File: config.mk
export PLATFORM = ihp-sg13g2
export DESIGN_NAME = safety_mem_port_arbiter
export DESIGN_NICKNAME = d
export VERILOG_FILES = /design/src/rtl/safety_mem_port_arbiter.sv
export SDC_FILE = /design/constraint.sdc
export NUM_CORES = 1
export LEC_CHECK = 0
export ABC_AREA = 1
export BUFFER_PORTS_ARGS = -buffer_cell sg13g2_buf_2
export CORE_ASPECT_RATIO = 1.25
export CORE_MARGIN = 17
export CORE_UTILIZATION = 36
export CTS_CLUSTER_SIZE = 7
export DETAILED_ROUTE_END_ITERATION = 6
export PLACE_DENSITY = 0.95
export SYNTH_ARGS = -nofsm -noshare
export SYNTH_HDL_FRONTEND = slang
export SYNTH_SLANG_ARGS = --single-unit
File: constraint.sdc
create_clock -name clk_i -period 2.5 [get_ports clk_i]
set_input_delay 0.5 -clock clk_i [delete_from_list [all_inputs] [get_ports clk_i]]
set_output_delay 0.5 -clock clk_i [all_outputs]
set_load 0.1 [all_outputs]
File: src/rtl/safety_mem_port_arbiter.sv
// safety_mem_port_arbiter
// Shares one OBI-style memory port between the core data port (P0) and the
// shadow port (P1). Round-robin selection, a request hold while the memory
// stalls, in-order response routing through an owner FIFO and a limit on
// accepted-but-unanswered transactions.
//
// Ports
//   clk_i, rst_i                    clock, synchronous active-high reset
//   p{0,1}_req/we/be/addr/wdata_i   requester side request
//   p{0,1}_gnt_o                    request accepted this cycle
//   p{0,1}_rvalid/rdata/err_o       requester side response
//   mem_req/we/be/addr/wdata_o      request to memory (combinational)
//   mem_gnt/rvalid/rdata/err_i      memory handshake and response
//   protocol_err_o                  sticky: response seen with nothing outstanding
//
// Optional feature macro: SAFETY_ARB_PERF_CNT_EN
//   Adds saturating 32-bit counters p0_gnt_cnt_o, p1_gnt_cnt_o, contention_cnt_o.
module safety_mem_port_arbiter #(
  parameter int unsigned AddrWidth      = 32,
  parameter int unsigned DataWidth      = 32,
  parameter int unsigned MaxOutstanding = 2
) (
  input  logic                   clk_i,
  input  logic                   rst_i,
  input  logic                   p0_req_i,
  output logic                   p0_gnt_o,
  input  logic                   p0_we_i,
  input  logic [DataWidth/8-1:0] p0_be_i,
  input  logic [AddrWidth-1:0]   p0_addr_i,
  input  logic [DataWidth-1:0]   p0_wdata_i,
  output logic                   p0_rvalid_o,
  output logic [DataWidth-1:0]   p0_rdata_o,
  output logic                   p0_err_o,
  input  logic                   p1_req_i,
  output logic                   p1_gnt_o,
  input  logic                   p1_we_i,
  input  logic [DataWidth/8-1:0] p1_be_i,
  input  logic [AddrWidth-1:0]   p1_addr_i,
  input  logic [DataWidth-1:0]   p1_wdata_i,
  output logic                   p1_rvalid_o,
  output logic [DataWidth-1:0]   p1_rdata_o,
  output logic                   p1_err_o,
  output logic                   mem_req_o,
  output logic                   mem_we_o,
  output logic [DataWidth/8-1:0] mem_be_o,
  output logic [AddrWidth-1:0]   mem_addr_o,
  output logic [DataWidth-1:0]   mem_wdata_o,
  input  logic                   mem_gnt_i,
  input  logic                   mem_rvalid_i,
  input  logic [DataWidth-1:0]   mem_rdata_i,
  input  logic                   mem_err_i,
`ifdef SAFETY_ARB_PERF_CNT_EN
  output logic [31:0]            p0_gnt_cnt_o,
  output logic [31:0]            p1_gnt_cnt_o,
  output logic [31:0]            contention_cnt_o,
`endif
  output logic                   protocol_err_o
);

  localparam int unsigned BeWidth  = DataWidth / 8;
  localparam int unsigned PtrWidth = (MaxOutstanding > 1) ? $clog2(MaxOutstanding) : 1;
  localparam int unsigned CntWidth = $clog2(MaxOutstanding + 1);

  logic                      rr_q;          // port granted last; 1 after reset so P0 wins first
  logic                      hold_q;
  logic                      hold_sel_q;
  logic [MaxOutstanding-1:0] owner_q;
  logic [PtrWidth-1:0]       wr_ptr_q;
  logic [PtrWidth-1:0]       rd_ptr_q;
  logic [CntWidth-1:0]       count_q;
  logic                      protocol_err_q;

  logic sel;
  logic sel_valid;
  logic sel_req;
  logic fifo_full;
  logic fifo_empty;
  logic handshake;
  logic pop;
  logic head_owner;

  // Port selection: a stalled request keeps its port, otherwise round-robin
  always_comb begin
    sel_valid = 1'b0;
    sel       = 1'b0;
    if (hold_q) begin
      sel_valid = 1'b1;
      sel       = hold_sel_q;
    end else if (p0_req_i && p1_req_i) begin
      sel_valid = 1'b1;
      sel       = ~rr_q;
    end else if (p0_req_i) begin
      sel_valid = 1'b1;
      sel       = 1'b0;
    end else if (p1_req_i) begin
      sel_valid = 1'b1;
      sel       = 1'b1;
    end
  end

  assign fifo_full  = (count_q == CntWidth'(MaxOutstanding));
  assign fifo_empty = (count_q == '0);
  assign sel_req    = sel ? p1_req_i : p0_req_i;
  // A same-cycle pop does not free a slot, keeping rvalid out of the grant path
  assign mem_req_o  = sel_valid & sel_req & ~fifo_full;
  assign handshake  = mem_req_o & mem_gnt_i;
  assign p0_gnt_o   = handshake & ~sel;
  assign p1_gnt_o   = handshake & sel;

  // Request payload mux
  always_comb begin
    mem_we_o    = 1'b0;
    mem_be_o    = '0;
    mem_addr_o  = '0;
    mem_wdata_o = '0;
    if (sel_valid) begin
      if (sel) begin
        mem_we_o    = p1_we_i;
        mem_be_o    = p1_be_i;
        mem_addr_o  = p1_addr_i;
        mem_wdata_o = p1_wdata_i;
      end else begin
        mem_we_o    = p0_we_i;
        mem_be_o    = p0_be_i;
        mem_addr_o  = p0_addr_i;
        mem_wdata_o = p0_wdata_i;
      end
    end
  end

  // Response routing to the owner at the FIFO head
  assign pop         = mem_rvalid_i & ~fifo_empty;
  assign head_owner  = owner_q[rd_ptr_q];
  assign p0_rvalid_o = pop & ~head_owner;
  assign p1_rvalid_o = pop & head_owner;
  assign p0_err_o    = pop & ~head_owner & mem_err_i;
  assign p1_err_o    = pop & head_owner & mem_err_i;
  assign p0_rdata_o  = mem_rdata_i;
  assign p1_rdata_o  = mem_rdata_i;

  assign protocol_err_o = protocol_err_q;

  // Arbitration state, owner FIFO and sticky protocol error
  always_ff @(posedge clk_i) begin
    if (rst_i) begin
      rr_q           <= 1'b1;
      hold_q         <= 1'b0;
      hold_sel_q     <= 1'b0;
      owner_q        <= '0;
      wr_ptr_q       <= '0;
      rd_ptr_q       <= '0;
      count_q        <= '0;
      protocol_err_q <= 1'b0;
    end else begin
      hold_q     <= mem_req_o & ~mem_gnt_i;
      hold_sel_q <= sel;
      if (handshake) begin
        rr_q              <= sel;
        owner_q[wr_ptr_q] <= sel;
        wr_ptr_q          <= (wr_ptr_q == PtrWidth'(MaxOutstanding - 1)) ? '0
                                                                         : wr_ptr_q + PtrWidth'(1);
      end
      if (pop) begin
        rd_ptr_q <= (rd_ptr_q == PtrWidth'(MaxOutstanding - 1)) ? '0
                                                               : rd_ptr_q + PtrWidth'(1);
      end
      if (handshake && !pop) begin
        count_q <= count_q + CntWidth'(1);
      end else if (!handshake && pop) begin
        count_q <= count_q - CntWidth'(1);
      end
      if (mem_rvalid_i && fifo_empty) begin
        protocol_err_q <= 1'b1;
      end
    end
  end

`ifdef SAFETY_ARB_PERF_CNT_EN
  logic contention;
  assign contention = p0_req_i & p1_req_i & ~(p0_gnt_o & p1_gnt_o);

  // Saturating performance counters
  always_ff @(posedge clk_i) begin
    if (rst_i) begin
      p0_gnt_cnt_o     <= '0;
      p1_gnt_cnt_o     <= '0;
      contention_cnt_o <= '0;
    end else begin
      if (p0_gnt_o && (p0_gnt_cnt_o != '1)) begin
        p0_gnt_cnt_o <= p0_gnt_cnt_o + 32'd1;
      end
      if (p1_gnt_o && (p1_gnt_cnt_o != '1)) begin
        p1_gnt_cnt_o <= p1_gnt_cnt_o + 32'd1;
      end
      if (contention && (contention_cnt_o != '1)) begin
        contention_cnt_o <= contention_cnt_o + 32'd1;
      end
    end
  end
`endif

endmodule
# Word level (Yosys, flattened, before mapping)
# Index checks and enable logic that the tools add are counted.
# Widths: inputs -> output; s select.
word_totals:
  ff_bits: 10
  inputBits: 177
  wordCells: 67
classes:
  add_sub_neg: 4
  order_cmp: 3
  n_eq_ne: 1
  n_mux: 25
  bitwise: 17
  reduce_logical: 9
ops:
  columns: ["op", "n"]
  rows:
  - ["$mux 32", 4]
  - ["$mux 1", 15]
  - ["$and 1x1->1", 11]
  - ["$mux 4", 2]
  - ["$not 1->1", 6]
  - ["$logic_and 1x1->1", 5]
  - ["$lt 1x2->1 const B", 2]
  - ["$mux 2", 2]
  - ["$add 1x1->1 const B", 2]
  - ["$add 2x1->2 const B", 1]
  - ["$bwmux 2", 1]
  - ["$eq 2x2->1 const B", 1]
  - ["$logic_not 1->1", 2]
  - ["$logic_not 2->1", 1]
  - ["$reduce_bool 2->1", 1]
  - ["$sub 2x1->2 const B", 1]
  - ["$demux 1 s1", 1]
  - ["$ge 1x1->1 const B", 1]

# Logic depth before layout (Yosys ltp)
# Gate-level depths: netlist of run 1.
logic_depth:
  word_depth: 12
  ltp_mapped: 10
  ltp_nobuf: 9

# Worst setup path before layout of run 1
# Ideal clock, no wire load.
synth_timing:
  path_type: "input to output"
  from: "input port p1_req_i"
  to: "output port mem_addr_o[0]"
  arrival_time_ns: 1.657
  required_time_ns: 2.000
  setup_slack_ns: 0.343
  stages: 9
  n_path_buf: 3
  path_cell_list: "inv_1 nor2_1 nand2_1 nand2_1 buf_2 buf_8 buf_4 o21ai_1 a21oi_1"
synth_via:
  elab_chain_len: 6
  word_cells_on_any_way: 10
  cone_classes: "mux: 9; reduce/logical: 1"
synth_lines:
  columns: ["element", "line", "source"]
  rows:
  - ["start, declared", "34", "input logic p1_req_i,"]
  - ["$mux 1", "95", "end else if (p1_req_i) begin"]
  - ["$mux 1", "92", "end else if (p0_req_i) begin"]
  - ["$mux 1", "89", "end else if (p0_req_i && p1_req_i) begin"]
  - ["$mux 1", "86", "if (hold_q) begin"]
  - ["$mux 32", "117", "if (sel) begin"]
  - ["$mux 32 (*)", "116", "if (sel_valid) begin"]
  - ["end, declared", "46", "output logic [AddrWidth-1:0] mem_addr_o,"]
# Mark *: on every way between the ends. The rest lies on a longest branch, timed or not.

# Worst setup path after layout of run 1
layout_timing:
  from: "input port p1_req_i"
  to: "output port mem_addr_o[9]"
# Same word-level chain as after synthesis.

==> results of run 1 <==
[worst max-delay path, cell delays in order]
cell	delay [ps]
buf_2	50
inv_1	40
nor2_1	60
nand2_1	70
nand2_1	70
buf_8	90
buf_1	130
buf_1	190
o21ai_1	100
a21oi_1	80
buf_2	230
[synth_stat cells (all sizes together)]
| cell type | n | share of area [%] |
|---|---|---|
| nor2 | 9 | 2.0 |
| nand4 | 1 | 0.33 |
| tiehi | 1 | 0.22 |
| nand2b | 1 | 0.27 |
| xnor2 | 1 | 0.44 |
| dfrbpq | 10 | 15 |
| nand2 | 10 | 2.4 |
| nor3 | 3 | 0.82 |
| nand3b | 1 | 0.38 |
| a21oi | 77 | 21 |
| nand3 | 7 | 1.9 |
| o21ai | 74 | 20 |
| buf | 89 | 21 |
| inv | 84 | 14 |
| a21o | 1 | 0.38 |
[layer usage]
layer	GRT usage, %	part of all wire [%]	vias to the layer above
Metal5	0	0	-
Metal4	0.303	3.1	0
Metal3	13.4	42	81
Metal2	23.7	55	1232
Metal1	-	-	1475
[state kept, by name (all words and copies together) (netlist names)]
signal,cells
count_q,2
hold_q,1
rd_ptr_q,1
protocol_err_o,1
rr_q,1
wr_ptr_q,1
owner_q,2
hold_sel_q,1
[cell type report]
class	instances	area (um^2)
Multi-Input combinational cell	185	1670
Timing Repair Buffer	260	2320
Clock buffer	3	43.5
Inverter	84	457
Sequential cell	10	490
Tie cell	10	72.6
Fill cell	531	3660
[per-stage QoR]
step           worst slack, ps  hold WS [ps]
4_1_cts                    386           306
3_5_place_dp               387           294
5_1_grt                    270           322
3_3_place_gp               385           285
6_report                   378           298
2_1_floorplan              343           274
[cells by family after synthesis]
logic type	after synthesis	synth area share, %
buffers and inverters	173	35.0
other	1	0.218
AOI/OAI and AO/OA	152	41.6
xor gates and xnor gates	1	0.435
and+or+nand+nor	32	8.05
DFF	10	14.7
[power groups by stage]
stage / Clock [mW] / Sequential, mW / Combinational, mW
2_1_floorplan: 0 / 0.280 / 1.06
3_3_place_gp: 0 / 0.271 / 1.11
3_5_place_dp: 0 / 0.272 / 1.13
4_1_cts: 0.0835 / 0.270 / 1.13
5_1_grt: 0.0891 / 0.272 / 1.18
6_report: 0.0795 / 0.270 / 1.13
[worst max-delay path by stage]
stage	start	endpoint	slack [ps]	cells after the start
2_1_floorplan	p1_req_i	mem_addr_o[0]	340	9
3_3_place_gp	p1_req_i	mem_wdata_o[6]	390	8
3_5_place_dp	p1_req_i	mem_wdata_o[6]	390	8
4_1_cts	p1_req_i	mem_addr_o[25]	390	10
5_1_grt	p1_req_i	mem_addr_o[6]	270	11
6_report	p1_req_i	mem_addr_o[9]	380	11
==> impl_metrics.toml, run 1 <==
[status]
outcome = "finished, final reports clean"

[sta]
finalSetupViolations = 0
rsz0062_at_grt = "false"
period_share_pct = 84.9
setup-tns-final_ps = 0
report.final.slew_viol_count = 0
clock_skew_ps = 3.96
worst_pin_slew_ps = 349
drv_fanout = 0
max_freq_ghz = 0.471
period_needed_ps = 2120
max_slew_margin_pct = 86.1
hold_viol = 0

[critical_path]
r2r_slack_ps = 1340
crit_type = "in -> out"
crit_path_start_kind = "input port"
worstRegToRegCells = 7
r2r-end = "count_q[1]"
critPathMaxFanout = 8
cp-end-kind = "primary output"
cp.required_ps = 2000
arrival_ps = 1620
r2r_start = "count_q[1]"

[final_layout]
final_area_um2 = 5060
final_core_util_pct = 58.0
mostFrequentLayoutCell = "buf_2"
num-nets-final = 731
layout.cells.non_filler = 552
syn2layout_area_growth_pct = 51.5
layout_common_cells = "buf_2 (223), inv_1 (84), a21oi_1 (76)"
final_layout_size_suffix_gt1_share_pct = 42.0
antenna_cells = 0

[power]
pwr-share-comb_pct = 76.4
peakVddDrop_uv = 2730
p_total_mw = 1.48
swShare_pct = 62.5
power.internal_mw = 0.555
power.share.clock_pct = 5.4
pwr-share-seq_pct = 18.2
p_per_area_nw_per_um2 = 293
p_leak_nw = 260
switchingPower_mw = 0.925

[worst_hold_path]
hold_class = "reg -> reg"
hold_end = "protocol_err_o"
hold_depth = 2
min-delay-start = "protocol_err_o"

[global_routing]
antenna_found_initial = 0
grt_usage_pct = 9.06
grt_pass1_vias = 2516
grt_overflow_total = 0
grt_max_degree = 9
grt_pass1_wl_mm = 17.5

[place]
place_area_um2 = 5010
numPlacedInstances = 549
dp_hpwl_mm = 11.2
place.gp.congestion = 0.613
portBuffers = 221

[cts]
cts_tree = "built"
clkTransAtPathRegs_ps = 40
cts_hold_buffers = 0
postCtsSetupRepairBufs = 0
clkLatencyLatePin_ps = 170
cts_max_level = 1
cts_buffers = 3
clock_path_buffers = 2
cts.sinks = 10
cts_resized = 0
clockRootBuffer = "buf_4"

[synth]
synth_area_um2 = 3340
syn_area_per_cell_um2 = 9.04
yosysWarnings = 1
synth_cells = 369
ys_ff_latch = 10
synth_cell_types = 20
ys_seq_area_share_pct = 14.7

[routing]
detailroute.wirelength.metal4_um = 381
ant_nets = 0
drt_iter0_markers = 181
vias = 2788
totalWireLength_mm = 12.4
dr.pass1.iters = 4
post-route-drc-count = 0
routedWlPerCell_um = 22.5
via_per_inst = 5.05
route.metal3.wl_mm = 5.25
metal2Wirelength_mm = 6.78

[floorplan]
tapCellCount = 0
ios = 318
fp-row-count = 27
die_area_um2 = 17000
coreArea_um2 = 8720
die_w_um = 120
die_h_um = 142
initial_core_util_pct = 38.3

[job]
maxCapViolations = 0
(Power assumes the default switching activity.)
==> run 2, diff against run 1 <==
--- a/config.mk
+++ b/config.mk
@@ -5,14 +5,14 @@
 export SDC_FILE = /design/constraint.sdc
 export NUM_CORES = 1
 export LEC_CHECK = 0
-export ABC_AREA = 1
+export ABC_AREA = 0
 export BUFFER_PORTS_ARGS = -buffer_cell sg13g2_buf_2
 export CORE_ASPECT_RATIO = 1.25
 export CORE_MARGIN = 17
-export CORE_UTILIZATION = 36
+export CORE_UTILIZATION = 35
 export CTS_CLUSTER_SIZE = 7
 export DETAILED_ROUTE_END_ITERATION = 6
-export PLACE_DENSITY = 0.95
+export PLACE_DENSITY = 0.87
 export SYNTH_ARGS = -nofsm -noshare
 export SYNTH_HDL_FRONTEND = slang
 export SYNTH_SLANG_ARGS = --single-unit
==> constraint.sdc (replaced) <==
create_clock -name clk_i -period 2.15 [get_ports clk_i]
set_input_delay 0.43 -clock clk_i [delete_from_list [all_inputs] [get_ports clk_i]]
set_output_delay 0.43 -clock clk_i [all_outputs]
set_load 0.1 [all_outputs]
==> run 2 against run 1 <==
  * Routed wire length is 32% higher
  * Critical path type unchanged
  * Design area is 30% higher
  * Combinational power is 4% higher
  * Critical endpoint is now mem_be_o[2]
  * Core utilization is 4.2 points higher
  * Non-clock buffer count is 23 higher
  * Critical path depth is 2 lower
  * Cell count is 3.1% higher
  * Setup slack worse by 220 ps
  * Clock-buffer cell count stayed put
==> impl_metrics.toml, run 2 <==
[synth]
synthTopCellsByCount = "buf_1 (77), a21oi_1 (75), o21ai_1 (73), nand3_1 (72), buf_2 (19)"
synth_area_um2 = 3820
synth_top_cell_by_area = "a21oi_1"
ys_ff_latch = 10
synth_cell_types = 27
synth_cells = 379
ys.flop_type = "dfrbpq_1"
syn_area_per_cell_um2 = 10.1
yosysWarnings = 1
synth_top_area_share_pct = 17.8
yosysMostFrequentCell = "buf_1"
ys_seq_area_share_pct = 12.8
synthTopCellsByArea = "a21oi_1 (18%), o21ai_1 (17%), nand3_1 (17%), buf_1 (15%), dfrbpq_1 (13%)"

[sta]
max_slew_margin_pct = 89.4
finalSetupViolations = 0
report.final.slew_viol_count = 0
setup_ws_ps = 162
period_share_pct = 92.5
period_needed_ps = 1990
rsz0062_at_grt = "false"
worst_pin_slew_ps = 267
clock_skew_ps = 3.51
setup-tns-final_ps = 0
hold_viol = 0
drv_fanout = 0
max_freq_ghz = 0.503

[final_layout]
num-nets-final = 748
layout_common_cells = "buf_2 (199), a21oi_1 (75), o21ai_1 (73)"
layout.cells.non_filler = 569
antenna_cells = 0
top_regs = "count_q x2, owner_q x2"
syn2layout_area_growth_pct = 71.7
mostFrequentLayoutCell = "buf_2"
final_layout_size_suffix_gt1_share_pct = 42.4

[cts]
clkLatencyLatePin_ps = 170
postCtsSetupRepairBufs = 0
clockRootBuffer = "buf_4"
clkTransAtPathRegs_ps = 40
cts_max_level = 1
clock_path_buffers = 2
cts_tree = "built"
cts_resized = 0
cts.sinks = 10
cts_buffers = 3
cts_hold_buffers = 0

[routing]
drt_iter0_markers = 232
post-route-drc-count = 0
totalWireLength_mm = 16.3
metal2Wirelength_mm = 8.62
dr.pass1.iters = 4
detailroute.wirelength.metal4_um = 841
routedWlPerCell_um = 28.7
ant_nets = 0
via_per_inst = 5.97
route.metal3.wl_mm = 6.87
vias = 3398

[critical_path]
cpPeakStageDelay_ps = 190
critPathMaxFanout = 8
slowest_stage = "buf_1"
crit_type = "in -> out"
arrival_ps = 1560
critical_path_depth = 9
worstRegToRegCells = 5
r2r_slack_ps = 980
critPathTopFamily = "buffers and inverters"
crit_buf_inv = 5
cp-end-kind = "primary output"
crit_path_start_kind = "input port"
cp.required_ps = 1720
crit_chain = "buf_2 -> nand2_1 -> nand3_1 -> buf_4 -> buf_2 -> buf_1 -> nand3_1 -> a21oi_1 -> buf_16"

[floorplan]
die_h_um = 151
fp-row-count = 30
coreArea_um2 = 10600
initial_core_util_pct = 36.2
ios = 318
tapCellCount = 0
die_w_um = 127
die_area_um2 = 19200

[power]
p_total_mw = 1.53
power.internal_mw = 0.728
pwr-share-comb_pct = 76.1
p_per_area_nw_per_um2 = 233
peakVddDrop_uv = 1730
power.share.clock_pct = 5.9
p_leak_nw = 319
switchingPower_mw = 0.802
swShare_pct = 52.4
pwr-share-seq_pct = 18.0

[job]
maxCapViolations = 0

[worst_hold_path]
hold_class = "reg -> reg"
hold_depth = 2

[global_routing]
grt_pass1_vias = 3385
antenna_found_initial = 0
grt_overflow_total = 0
grt_usage_pct = 11.1
grt_max_degree = 9
grt_pass1_wl_mm = 23.8

[place]
portBuffers = 221
dp_hpwl_mm = 14.2
numPlacedInstances = 566
pre_cts_slack_ps = 164
place.gp.congestion = 0.621

[status]
outcome = "finished, final reports clean"
[run 2: changes by cell type in the layout (fill, tap and decap cells not counted), moves of 4 or more]
| cell | delta |
|---|---|
| buf_16 | +26 |
| buf_2 | -24 |
| nor2b_1 | +4 |
| and3_1 | +4 |
| nand2_1 | -5 |
| nand3_1 | +65 |
| buf_8 | +4 |
| buf_1 | +18 |
| inv_1 | -80 |
[run 2: logic make-up after synthesis]
kind of cell	Yosys count	synth area share [%]
AOI/OAI and AO/OA	149	35.5
buffers and inverters	109	23.4
and+or+nand+nor	105	26.0
DFF	10	12.8
muxes	3	1.42
xor gates and xnor gates	2	0.759
other	1	0.190
[run 2: per-layer routing]
| metal | GRT usage (%) | share of wire, % |
|---|---|---|
| Metal2 | 28.6 | 53 |
| Metal3 | 16.2 | 42 |
| Metal4 | 1.02 | 5.1 |
| Metal5 | 0 | 0 |
[run 2: power groups by stage]
stage | Sequential, mW | Clock [mW] | Combinational (mW)
6_report | 0.275 | 0.0904 | 1.17
5_1_grt | 0.276 | 0.0987 | 1.21
4_1_cts | 0.275 | 0.0923 | 1.16
3_3_place_gp | 0.277 | 0 | 1.14
2_1_floorplan | 0.281 | 0 | 0.934
3_5_place_dp | 0.277 | 0 | 1.16
[run 2: area by class of cell]
type	instances	area, um^2
clock buffer	3	43.5
fill	577	4000
inverter	4	21.8
multi-input combinational	259	2440
sequential	10	490
tie	10	72.6
timing repair buffer	283	3490
[run 2: worst paths after layout]
check                 startpoint        endpoint
hold reg to reg   protocol_err_o  protocol_err_o
setup reg to reg          hold_q      owner_q[1]
hold / removal    protocol_err_o  protocol_err_o
setup / recovery        p0_req_i     mem_be_o[2]
[run 2: worst register-to-register path, stage by stage (launching register included)]
cell and delay, ps:
dfrbpq_1 240, nand2_1 270, buf_2 210, buf_1 120, a21oi_2 100, mux2_1 120
[run 2: through the flow]
stage / instance area (um^2) / util [%] / hold slack [ps]
final: 6560 / 62.1 / 302
after detailed placement: 6520 / 61.7 / 298
after global placement: 6520 / 61.7 / 289
after CTS: 6560 / 62.1 / 308
after floorplan: 3900 / - / 286
after global routing: 6560 / 62.1 / 330
==> run 3, diff against run 2 <==
--- a/config.mk
+++ b/config.mk
@@ -9,10 +9,10 @@
 export BUFFER_PORTS_ARGS = -buffer_cell sg13g2_buf_2
 export CORE_ASPECT_RATIO = 1.25
 export CORE_MARGIN = 17
-export CORE_UTILIZATION = 35
+export CORE_UTILIZATION = 25
 export CTS_CLUSTER_SIZE = 7
 export DETAILED_ROUTE_END_ITERATION = 6
-export PLACE_DENSITY = 0.87
+export PLACE_DENSITY = 0.67
 export SYNTH_ARGS = -nofsm -noshare
 export SYNTH_HDL_FRONTEND = slang
 export SYNTH_SLANG_ARGS = --single-unit
==> run 3 against run 2 <==
  * Global-route usage down 2.8 points
  * Largest cell class unchanged
  * Routed wire length shrank 0.31%
  * Cell count increased by 0.70%
  * Non-clock buffer count is 4 higher
  * Via count is 2.1% lower
  * Clock-buffer cell count stayed put
  * Critical path depth decreased by 1
  * Core utilization down 18 points
  * Flip-flop and latch count did not move
  * Clock power grew 3.5%
  * Total power increased by 0.25%
  * Maximum frequency fell by 2.4%
==> impl_metrics.toml, run 3 (synthesis results as in run 2) <==
[status]
outcome = "finished, final reports clean"

[critical_path]
critPathTopFamily = "buffers and inverters"
slowest_stage = "and3_1"
cp.required_ps = 1720
critPathMostFrequentCell = "buf_2"
cpPeakStageDelay_ps = 330
crit_type = "in -> out"
crit_buf_inv = 4
r2r_start = "hold_q"
critPathMaxFanout = 8
crit_path_start_kind = "input port"
critPathLaunch = "p0_req_i"
r2r_slack_ps = 1070
arrival_ps = 1610
cp-end-kind = "primary output"
crit_chain = "buf_2 -> nand2_1 -> and3_1 -> buf_8 -> buf_2 -> o21ai_1 -> a21oi_1 -> buf_16"

[routing]
metal2Wirelength_mm = 8.98
post-route-drc-count = 0
via_per_inst = 5.81
ant_nets = 0
dr.pass1.iters = 4
vias = 3328
detailroute.wirelength.metal4_um = 575
drt_iter0_markers = 241
routedWlPerCell_um = 28.4
route.metal3.wl_mm = 6.72
totalWireLength_mm = 16.3
top_layer_used = "Metal4"

[floorplan]
fp-row-count = 36
coreArea_um2 = 15000
die_area_um2 = 24900
die_w_um = 145
tapCellCount = 0
initial_core_util_pct = 25.6
ios = 318
die_h_um = 172

[cts]
cts_hold_buffers = 0
clkLatencyLatePin_ps = 170
cts_buffers = 3
postCtsSetupRepairBufs = 0
cts.sinks = 10
clock_path_buffers = 2
clkTransAtPathRegs_ps = 40
cts_resized = 0
clockRootBuffer = "buf_4"
cts_tree = "built"
cts_max_level = 1

[power]
p_per_area_nw_per_um2 = 230
p_leak_nw = 581
pwr-share-seq_pct = 17.9
power.share.clock_pct = 6.1
peakVddDrop_uv = 2870
swShare_pct = 52.2
switchingPower_mw = 0.801
power.internal_mw = 0.733
pwr-share-comb_pct = 76.0
p_total_mw = 1.53

[final_layout]
layout_common_cells = "buf_2 (204), a21oi_1 (75), o21ai_1 (73)"
multiInputGateArea_um2 = 2440
final_area_um2 = 6670
syn2layout_area_growth_pct = 74.4
layout.cells.non_filler = 573
nFillCells = 959
antenna_cells = 0
mostFrequentLayoutCell = "buf_2"
final_layout_size_suffix_gt1_share_pct = 43.6
ff_latch_area_um2 = 490
top_regs = "count_q x2, owner_q x2"
num-nets-final = 752

[place]
place.gp.congestion = 0.610
pre_cts_slack_ps = 96.0
place_area_um2 = 6620
numPlacedInstances = 570
portBuffers = 221
dp_hpwl_mm = 14.2

[global_routing]
grt_max_degree = 9
grt_usage_pct = 8.29
antenna_found_initial = 0
grt_pass1_wl_mm = 23.5
grt_overflow_total = 0
grt_pass1_vias = 3279

[sta]
setup-tns-final_ps = 0
worst_pin_slew_ps = 317
max_slew_margin_pct = 87.4
hold_viol = 0
report.final.slew_viol_count = 0
drv_fanout = 0
period_share_pct = 94.7
max_freq_ghz = 0.491
finalSetupViolations = 0
rsz0062_at_grt = "false"
setup_ws_ps = 114
clock_skew_ps = 8.85
period_needed_ps = 2040

[job]
maxCapViolations = 0

[worst_hold_path]
hold_class = "reg -> reg"
min-delay-start = "protocol_err_o"
run 3: cell count changes in the layout (fill, tap and decap cells not counted):
cell,previous run,this run
buf_2,199,204
buf_1,52,47
buf_8,5,9
run 3: layer usage:
layer	track usage, %	vias up
Metal2	22.7	1541
Metal5	0	-
Metal3	11.7	119
Metal1	-	1668
Metal4	0.402	0
run 3: through the flow:
step / hold WS, ps / utilization [%]
2_1_floorplan: 286 / -
4_1_cts: 311 / 44.6
6_report: 302 / 44.6
5_1_grt: 341 / 44.6
3_3_place_gp: 295 / 44.3
3_5_place_dp: 300 / 44.3
run 3: worst min-delay path: cells and delay by family (launching register included):
kind | cells | cell delay (ps)
flip-flops | 1 | 190
AO/OA/AOI/OAI | 1 | 50
AND/OR/NAND/NOR | 1 | 30
run 3: power by group through the flow:
stage,sequential (mW),clock (mW),combinational (mW)
final,0.274,0.0936,1.17
after global routing,0.275,0.101,1.21
after CTS,0.274,0.0937,1.17
after detailed placement,0.277,0,1.17
after global placement,0.277,0,1.15
after floorplan,0.281,0,0.934
run 3: final timing paths:
check                   end  cells after the start
max reg2reg      owner_q[0]                      4
min reg2reg  protocol_err_o                      2
max           mem_addr_o[5]                      8
min          protocol_err_o                      2
run 3: area by class of cell:
cell class / count / area share [%]
clock buffer: 3 / 0.653
inverter: 4 / 0.327
sequential: 10 / 7.35
timing repair buffer: 287 / 54.0
multi-input combinational: 259 / 36.6
tie: 10 / 1.09
